## src/rtl/wf_iq_boxcar_decim.sv

```systemverilog
// -----------------------------------------------------------------------------
// wf_iq_boxcar_decim
//
// Boxcar-average decimator for the waterfall IQ path. It sums 2^k consecutive
// signed IQ samples, then rounds (half toward +inf), scales by 2^(k+IN_W-OUT_W)
// and saturates the result to OUT_W bits. The output strobe/data drive the
// waterfall sampler write port directly, in the same clock domain.
//
// Pipeline:
//   stage 1 : frame accumulator; the last sample's sum is captured into stage 2
//   stage 2 : round / shift / clamp, registered onto out_stb/out_i/out_q
//   out_stb is high on the 2nd clock after the clock that sampled the frame's
//   last in_stb.
//
// Ports:
//   adc_clk     single clock for all logic
//   rst_n       asynchronous active-low reset
//   decim_log2  average 2^decim_log2 samples; latched at frame start
//   restart     abandon the current frame (and any undelivered result)
//   in_stb      input sample valid (any duty cycle up to every clock)
//   in_i, in_q  input samples, signed IN_W
//   out_stb     one-cycle pulse: out_i/out_q updated
//   out_i/out_q averaged samples, signed OUT_W, held between strobes
//   sat         sticky flag: some output was clamped since the last sat_clr
//   sat_clr     clear sat; a saturation in the same cycle wins
// -----------------------------------------------------------------------------
module wf_iq_boxcar_decim #(
    parameter int IN_W     = 24,
    parameter int OUT_W    = 16,
    parameter int MAX_LOG2 = 7
) (
    input  logic             adc_clk,
    input  logic             rst_n,
    input  logic [2:0]       decim_log2,
    input  logic             restart,
    input  logic             in_stb,
    input  logic [IN_W-1:0]  in_i,
    input  logic [IN_W-1:0]  in_q,
    output logic             out_stb,
    output logic [OUT_W-1:0] out_i,
    output logic [OUT_W-1:0] out_q,
    output logic             sat,
    input  logic             sat_clr
);

    localparam int ACC_W = IN_W + MAX_LOG2 + 1;   // no wrap for any k <= MAX_LOG2
    localparam int CNT_W = MAX_LOG2 + 1;
    localparam int K_W   = 3;
    localparam int SH_W  = 6;

    localparam logic signed [ACC_W-1:0] OUT_MAX = (ACC_W'(1) <<< (OUT_W - 1)) - ACC_W'(1);
    localparam logic signed [ACC_W-1:0] OUT_MIN = ~OUT_MAX;

    // -------------------------------------------------------------------------
    // Shared frame control
    // -------------------------------------------------------------------------
    logic [CNT_W-1:0] count_reg;
    logic [K_W-1:0]   k_reg;
    logic             s2_valid_reg;
    logic [K_W-1:0]   s2_k_reg;
    logic             out_stb_reg;
    logic             sat_reg;

    logic [K_W-1:0]   decim_eff;
    logic [K_W-1:0]   k_cur;
    logic [CNT_W-1:0] last_idx;
    logic             frame_start;
    logic             frame_done;
    logic             out_fire;
    logic [SH_W-1:0]  sh;
    logic [1:0]       clip_vec;

    logic [IN_W-1:0]  in_data [2];
    logic [OUT_W-1:0] out_val [2];

    assign in_data[0] = in_i;
    assign in_data[1] = in_q;

    // Out-of-range requests fall back to the deepest supported average.
    generate
        if (MAX_LOG2 < (1 << K_W) - 1) begin : g_k_clamp
            assign decim_eff = (decim_log2 > K_W'(MAX_LOG2)) ? K_W'(MAX_LOG2) : decim_log2;
        end else begin : g_k_pass
            assign decim_eff = decim_log2;
        end
    endgenerate

    // Index of the last sample in the frame currently being accumulated.
    assign last_idx = (CNT_W'(1) << k_reg) - CNT_W'(1);

    always_comb begin
        // A restart turns the current cycle into an idle one, so a coincident
        // sample opens the new frame with this cycle's decim_log2.
        frame_start = in_stb && (restart || (count_reg == '0));
        k_cur       = frame_start ? decim_eff : k_reg;
        frame_done  = in_stb && (frame_start ? (decim_eff == '0) : (count_reg == last_idx));
        // restart also drops a finished sum that has not reached out_stb yet.
        out_fire    = s2_valid_reg && !restart;
    end

    assign sh = SH_W'(s2_k_reg) + SH_W'(IN_W - OUT_W);

    always_ff @(posedge adc_clk or negedge rst_n) begin
        if (!rst_n) begin
            count_reg    <= '0;
            k_reg        <= '0;
            s2_valid_reg <= 1'b0;
            s2_k_reg     <= '0;
            out_stb_reg  <= 1'b0;
            sat_reg      <= 1'b0;
        end else begin
            if (in_stb) begin
                if (frame_done) begin
                    count_reg <= '0;
                end else if (frame_start) begin
                    count_reg <= CNT_W'(1);
                end else begin
                    count_reg <= count_reg + CNT_W'(1);
                end
            end else if (restart) begin
                count_reg <= '0;
            end

            if (frame_start) begin
                k_reg <= decim_eff;
            end

            s2_valid_reg <= frame_done;
            if (frame_done) begin
                s2_k_reg <= k_cur;
            end

            out_stb_reg <= out_fire;

            if (out_fire && (|clip_vec)) begin
                sat_reg <= 1'b1;
            end else if (sat_clr) begin
                sat_reg <= 1'b0;
            end
        end
    end

    // -------------------------------------------------------------------------
    // Per-channel datapath (0 = I, 1 = Q), identical for both channels
    // -------------------------------------------------------------------------
    genvar gi;
    generate
        for (gi = 0; gi < 2; gi++) begin : g_ch
            logic signed [ACC_W-1:0] sample;
            logic signed [ACC_W-1:0] acc_reg;
            logic signed [ACC_W-1:0] s2_sum_reg;
            logic signed [ACC_W-1:0] rnd_const;
            logic signed [ACC_W-1:0] sum_rnd;
            logic signed [ACC_W-1:0] shifted;
            logic        [OUT_W-1:0] clamped;
            logic        [OUT_W-1:0] out_reg;
            logic                    clip;

            assign sample = {{(ACC_W - IN_W){in_data[gi][IN_W-1]}}, in_data[gi]};

            // Round half toward +inf: add half an output LSB, then floor-shift.
            assign rnd_const = ACC_W'(1) << (sh - SH_W'(1));
            assign sum_rnd   = s2_sum_reg + rnd_const;
            assign shifted   = sum_rnd >>> sh;

            always_comb begin
                clamped = shifted[OUT_W-1:0];
                clip    = 1'b0;
                if (shifted > OUT_MAX) begin
                    clamped = {1'b0, {(OUT_W - 1){1'b1}}};
                    clip    = 1'b1;
                end else if (shifted < OUT_MIN) begin
                    clamped = {1'b1, {(OUT_W - 1){1'b0}}};
                    clip    = 1'b1;
                end
            end

            always_ff @(posedge adc_clk or negedge rst_n) begin
                if (!rst_n) begin
                    acc_reg    <= '0;
                    s2_sum_reg <= '0;
                    out_reg    <= '0;
                end else begin
                    if (frame_done) begin
                        acc_reg    <= '0;
                        s2_sum_reg <= frame_start ? sample : (acc_reg + sample);
                    end else if (frame_start) begin
                        acc_reg <= sample;
                    end else if (in_stb) begin
                        acc_reg <= acc_reg + sample;
                    end else if (restart) begin
                        acc_reg <= '0;
                    end

                    if (out_fire) begin
                        out_reg <= clamped;
                    end
                end
            end

            assign clip_vec[gi] = clip;
            assign out_val[gi]  = out_reg;
        end
    endgenerate

    assign out_stb = out_stb_reg;
    assign out_i   = out_val[0];
    assign out_q   = out_val[1];
    assign sat     = sat_reg;

endmodule

```

## config.mk

```make
export PLATFORM = ihp-sg13g2
export DESIGN_NAME = wf_iq_boxcar_decim
export DESIGN_NICKNAME = d
export VERILOG_FILES = /design/src/rtl/wf_iq_boxcar_decim.sv
export SDC_FILE = /design/constraint.sdc
export NUM_CORES = 1
export LEC_CHECK = 0
export BUFFER_PORTS_ARGS = -buffer_cell sg13g2_buf_2
export CAP_MARGIN = 30
export CORE_UTILIZATION = 51
export CTS_BUF_LIST = sg13g2_buf_4 sg13g2_buf_8
export CTS_CLUSTER_DIAMETER = 40
export DETAILED_ROUTE_END_ITERATION = 16
export PLACE_DENSITY = 0.69
export SYNTH_ARGS = -nofsm -noshare
export SYNTH_HDL_FRONTEND = slang
export SYNTH_SLANG_ARGS = --single-unit
```

## constraint.sdc

```tcl
create_clock -name adc_clk -period 4.39 [get_ports adc_clk]
set_clock_uncertainty 0.2 [all_clocks]
set_input_delay 0.878 -clock adc_clk [delete_from_list [all_inputs] [get_ports adc_clk]]
set_output_delay 0.878 -clock adc_clk [all_outputs]
set_load 0.02 [all_outputs]
```

==> flow_summary_export.csv, run 1 <==
group,metric,value,unit
drt,antenna_left,0,
setup_path,reg2reg_slack,0.92,ns
drt,wl_metal4,1540,um
place,io_buffers,89,
run,max_cap_viol_count,0,
sta,slew_viol_final,0,
clock_network,root_buffer,"buf_8",
logic_synthesis,yosysWarnings,1,
layout,drive_above_1_share,7.69,%
setup_path,cp_slowest_cell,"a221oi_1",
outcome,violations,"max-fanout violations",
sta,post-route-period-util,79.1,%
sta,slew_headroom,81.2,%
die,coreArea,50300,um^2
logic_synthesis,ys_types,38,
clock_network,cts_resized,0,
setup_path,worst_ep_required_time,4.37,ns
layout,fin_nets,2122,
die,die_w,261,um
sta,setup_tns,0,ns
drt,vias_per_cell,6.63,
setup_path,rr_worst_depth,16,
global_route,grt-ovfl-total,0,
layout,mostFrequentLayoutCell,"o21ai_1",
pwr,pwr_density_cell,305,nW/um^2
drt,dr_wl_metal3,24000,um
drt,dr.pass1.iters,5,
logic_synthesis,synth_nets,2121,
global_route,use_metal3,16.1,%
logic_synthesis,synth-seq-cells,163,
setup_path,worstSetupStartpointType,"flop",
global_route,busiest_layer,"Metal2",
setup_path,crit_arrival,3.45,ns
global_route,grt_usage,9.60,%
setup_path,crit_family,"compound AO/OA/AOI/OAI gates",
die,ioPinCount,90,
clock_network,path_clk_slew,0.03,ns
die,die_area,68100,um^2
min_path,hp-class,"reg2reg",
global_route,gr-usage-metal4,0.0760,%
setup_path,end_kind,"flop",
setup_path,path_buf_inv,3,
clock_network,cts_hold_buffers,0,
sta,maxClockFrequency,288,MHz
setup_path,worstPathCellList,"buf_1 > nand2b_2 > a21o_1 > a221oi_1 > a21o_2 > and4_1 > buf_1 > nand4_1 > mux2_1 > nand3_1 > o21ai_1 > nand4_1 > o21ai_1 > buf_1 > nand3_1 > a22oi_1",
drt,wl_per_cell,24.5,um
global_route,grt_start_max_net_pins,17,
die,start_util,51.8,%
sta,worstMarginPinSlew,0.471,ns
clock_network,clk_path_buf_depth,3,
global_route,grt_pass1_vias,13300,
place,gp_congestion,0.483,
drt,num_vias,13700,
pwr,leakage,1590,nW
pwr,ir_drop,4460,uV
clock_network,clock_sinks,163,
outcome,outcome,"complete, but fails checks",
pwr,comb_power_share,44.6,%
min_path,min_to,"out_q[3]",
layout,largest_reg_flops,64,
min_path,hold_depth,2,
clock_network,clock_latency,0.31,ns
pwr,p_int,0.00506,W
layout,antenna_cells,0,
pwr,p_seq_share,39.7,%
die,n_tap_cell,0,
place,dpl.hpwl,40000,um
clock_network,cts_setup_buffers,0,
pwr,swShare,37.5,%
clock_network,cts_buffers,49,
clock_network,htreeDepth,5,
sta,drv_fanout,1,
setup_path,path_class,"reg2reg",
global_route,antenna_found_initial,0,
global_route,grt_use_metal2,22.8,%
drt,drc,0,
clock_network,cts_tree,"done",
logic_synthesis,avgSynthCellArea,12.6,um^2
layout,final_cell_mix,"o21ai_1, nand2_1, nor2_1",
drt,drt_iter0_drc,848,
layout,area_delta_synth_final,2.08,%
die,row_count,59,
setup_path,cpMostUsedCell,"buf_1",
global_route,grt_pass1_wl,81100,um
drt,routed_wl,50700,um
setup_path,r2r_start,"s2_k_reg[1]",
setup_path,r2r_end,"out_i[12]",
pwr,switchingPower,0.00304,W
pwr,p_clk_share,15.7,%
sta,rsz0062_at_grt,"false",
sta,setup_viol,0,
sta,hold_violations,0,
logic_synthesis,yosysSeqAreaShare,30.7,%
setup_path,path_max_fanout,8,
logic_synthesis,syn_area,26100,um^2
setup_path,critPathMaxStageDelay,0.41,ns
die,die_h,261,um
logic_synthesis,synthCells,2065,
layout,finish.utilization,52.9,%
sta,fin_crit,3.47,ns
min_path,hp-start,"out_q[3]",
drt,wirelength_metal2,25200,um
-- metrics by stage --
step,setup slack [ns],std cells,hold WS (ns),instance area [um^2],power (W)
2_1_floorplan,1.37,2065,0.0800,26100,0.00615
3_3_place_gp,0.983,2015,0.0723,25400,0.00672
3_5_place_dp,0.898,2015,0.0758,25400,0.00680
4_1_cts,0.966,2067,0.0835,26600,0.00810
5_1_grt,0.668,2067,0.0942,26600,0.00866
6_report,0.918,2067,0.0811,26600,0.00811
-- power by group through the flow --
stage	clock network (W)	logic, W	registers, W
after floorplan	0	0.00320	0.00296
after global placement	0	0.00350	0.00322
after detailed placement	0	0.00357	0.00323
after CTS	0.00129	0.00359	0.00322
after global routing	0.00135	0.00402	0.00329
final	0.00128	0.00361	0.00322
-- cell type report --
cell class              count  area (um^2)
clock buffers              49         1160
inverters                  80          445
fillers                  2992        23700
repair buffers            242         1920
flip-flops and latches    163         7990
multi-input cells        1530        15100
clock inverters             3         16.3
-- Yosys cell counts (all sizes together) --
| library cell | number | share of area, % |
|---|---|---|
| buf | 292 | 9.8 |
| a22oi | 48 | 2.0 |
| nand2b | 44 | 1.6 |
| and4 | 12 | 0.67 |
| nand4 | 38 | 1.6 |
| o21ai | 286 | 10 |
| or4 | 5 | 0.28 |
| or3 | 18 | 0.88 |
| and3 | 13 | 0.63 |
| xor2 | 42 | 2.3 |
| mux2 | 41 | 2.9 |
| inv | 80 | 1.7 |
| and2 | 60 | 2.1 |
| nor2 | 180 | 5.1 |
| nand3 | 61 | 2.1 |
| a21oi | 121 | 4.3 |
| dfrbpq | 163 | 31 |
| xnor2 | 91 | 5.1 |
| or2 | 42 | 1.5 |
| nand3b | 12 | 0.59 |
| nand2 | 258 | 7.2 |
| a221oi | 39 | 2.2 |
| nor2b | 14 | 0.49 |
| nor4 | 22 | 1.0 |
| nor3 | 43 | 1.5 |
| a21o | 40 | 2.0 |
-- how the worst max path moves through the flow --
stage                     start                endpoint  slack [ns]  depth (start not counted)
floorplan              in_i[12]     g_ch[0].acc_reg[30]        1.37                         16
global placement       in_q[12]  g_ch[1].s2_sum_reg[25]        0.98                         15
detailed placement      in_q[0]  g_ch[1].s2_sum_reg[25]        0.90                         15
CTS                 s2_k_reg[1]               out_i[12]        0.97                         16
global route        s2_k_reg[1]                out_i[7]        0.67                         16
finish              s2_k_reg[1]               out_i[12]        0.92                         16
-- worst register-to-register path: stages, from the launching register on --
cell	delay, ns
dfrbpq_1	0.22
buf_1	0.15
nand2b_2	0.15
a21o_1	0.12
a221oi_1	0.41
a21o_2	0.28
and4_1	0.23
buf_1	0.17
nand4_1	0.25
mux2_1	0.20
nand3_1	0.08
o21ai_1	0.08
nand4_1	0.12
o21ai_1	0.29
buf_1	0.21
nand3_1	0.10
a22oi_1	0.07
-- logic make-up (layout without fill, tap and decap cells) --
logic type,after synthesis,in the layout,synth area share [%]
flops,163,163,30.7
xor+xnor,133,133,7.41
compound gates,534,534,20.4
buf+inv,372,374,11.5
mux,41,41,2.86
simple gates,822,822,27.2
-- metal layers --
| metal | vias to the layer above | share of wire (%) |
|---|---|---|
| Metal4 | 2 | 3.0 |
| Metal5 | - | 0.0079 |
| Metal1 | 7045 | - |
| Metal2 | 6342 | 50 |
| Metal3 | 318 | 47 |
Note: power is estimated with default switching activity, not from simulation.
==> run 2: changes to the inputs <==
==> constraint.sdc (replaced) <==
create_clock -name adc_clk -period 3.5 [get_ports adc_clk]
set_clock_uncertainty 0.2 [all_clocks]
set_input_delay 0.7 -clock adc_clk [delete_from_list [all_inputs] [get_ports adc_clk]]
set_output_delay 0.7 -clock adc_clk [all_outputs]
set_load 0.02 [all_outputs]
==> flow_summary_export.csv, run 2 (synthesis gave the netlist of run 1 again) <==
group,metric,value,unit
clock_network,htreeDepth,5,
drt,vias_per_cell,6.58,
place,dpl.hpwl,39900,um
pwr,pwr_density_cell,383,nW/um^2
die,ioPinCount,90,
die,die_w,261,um
sta,fin_crit,3.17,ns
setup_path,path_class,"reg2reg",
die,start_util,51.8,%
drt,wirelength_metal2,25100,um
layout,largest_reg_flops,64,
setup_path,worstSetupStartpointType,"flop",
sta,rsz0062_at_grt,"false",
clock_network,path_clk_slew,0.03,ns
global_route,grt_usage,9.59,%
global_route,grt-ovfl-total,0,
pwr,ir_drop,8560,uV
setup_path,crit_arrival,3.14,ns
global_route,antenna_found_initial,0,
place,io_buffers,89,
run,max_cap_viol_count,0,
sta,slew_viol_final,0,
outcome,outcome,"complete, but fails checks",
sta,setup_viol,0,
setup_path,path_max_fanout,8,
clock_network,clock_latency,0.31,ns
clock_network,cts_buffers,49,
sta,maxClockFrequency,316,MHz
layout,fin_nets,2125,
clock_network,cts_tree,"done",
setup_path,worst_ep_required_time,3.47,ns
min_path,hold_depth,2,
clock_network,cts_resized,0,
layout,n_fill_cell,3022,
drt,wl_per_cell,24.4,um
drt,wl_metal4,1630,um
sta,worstMarginPinSlew,0.453,ns
global_route,grt_pass1_vias,13400,
sta,hold_violations,0,
die,row_count,59,
sta,setup_tns,0,ns
pwr,leakage,1590,nW
drt,antenna_left,0,
drt,drc,0,
outcome,violations,"max-fanout violations",
setup_path,r2r_start,"s2_k_reg[1]",
layout,finish.utilization,52.9,%
global_route,grt_start_max_net_pins,17,
drt,dr.pass1.iters,5,
sta,slew_headroom,81.9,%
min_path,min_to,"out_i[15]",
drt,drt_iter0_drc,911,
drt,num_vias,13600,
die,die_area,68100,um^2
die,n_tap_cell,0,
sta,post-route-period-util,90.5,%
clock_network,cts_hold_buffers,0,
layout,regArea,7990,um^2
clock_network,clk_path_buf_depth,3,
place,gp_congestion,0.481,
setup_path,r2r_end,"out_i[10]",
min_path,hp-class,"reg2reg",
min_path,hp-start,"out_i[15]",
place,dp_cells,2018,
setup_path,reg2reg_slack,0.33,ns
clock_network,cts_setup_buffers,0,
layout,drive_above_1_share,7.63,%
die,coreArea,50300,um^2
clock_network,root_buffer,"buf_8",
die,die_h,261,um
layout,area_delta_synth_final,2.15,%
sta,drv_fanout,1,
setup_path,rr_worst_depth,16,
layout,multi_input_area,15100,um^2
global_route,grt_pass1_wl,81200,um
layout,final_cell_mix,"o21ai_1, nand2_1, nor2_1",
drt,routed_wl,50600,um
drt,dr_wl_metal3,23800,um
layout,antenna_cells,0,
layout,fin_cells,2070,
setup_path,end_kind,"flop",
clock_network,clock_sinks,163,
layout,mostFrequentLayoutCell,"o21ai_1",
==> run 2: cell types whose count changed in the layout (fill, tap and decap cells not counted) <==
cell / delta
buf_1: +4
buf_2: -1
==> run 2: worst max-delay path, stage by stage (launching register included) <==
cell,delay (ns)
dfrbpq_1,0.28
buf_1,0.18
a21oi_1,0.08
nand3b_1,0.13
a221oi_1,0.23
a21o_2,0.22
and4_1,0.25
buf_1,0.16
a21o_1,0.14
and3_1,0.13
a22oi_1,0.09
o21ai_1,0.16
nand4_1,0.12
o21ai_1,0.32
buf_1,0.21
nand2_1,0.07
a22oi_1,0.08
==> run 2: worst max-delay path by stage <==
stage | slack [ns] | start | endpoint
after floorplan | 0.66 | in_i[12] | g_ch[0].acc_reg[30]
after global placement | 0.31 | in_q[0] | g_ch[1].s2_sum_reg[29]
after detailed placement | 0.18 | in_q[0] | g_ch[1].s2_sum_reg[29]
after CTS | 0.39 | s2_k_reg[1] | out_q[11]
after global routing | 0.04 | s2_k_reg[1] | out_q[11]
final | 0.33 | s2_k_reg[1] | out_i[10]
==> run 2: per-stage QoR <==
step / power (W) / setup WS, ns / cell area [um^2] / hold slack [ns]
after floorplan: 0.00772 / 0.658 / 26100 / 0.0800
final: 0.0102 / 0.332 / 26600 / 0.0817
after detailed placement: 0.00853 / 0.181 / 25400 / 0.0764
after global placement: 0.00841 / 0.306 / 25400 / 0.0706
after CTS: 0.0102 / 0.385 / 26600 / 0.0844
after global routing: 0.0109 / 0.0418 / 26600 / 0.102
==> run 2: layout make-up <==
type | instances | share of cell area, %
inverters | 80 | 1.67
multi-input cells | 1530 | 56.6
flip-flops and latches | 163 | 30.0
clock inverters | 3 | 0.0614
clock buffers | 49 | 4.34
repair buffers | 245 | 7.29
==> run 2: per-layer routing <==
layer / global-route usage, % / part of all wire (%)
Metal3: 16.3 / 47
Metal5: 0 / 0.11
Metal4: 0.0950 / 3.2
Metal2: 22.6 / 50
==> run 2: power by group <==
part	switching, W	internal, W
combinational	0.00268	0.00185
clock	0.000585	0.00103
sequential	0.000564	0.00348
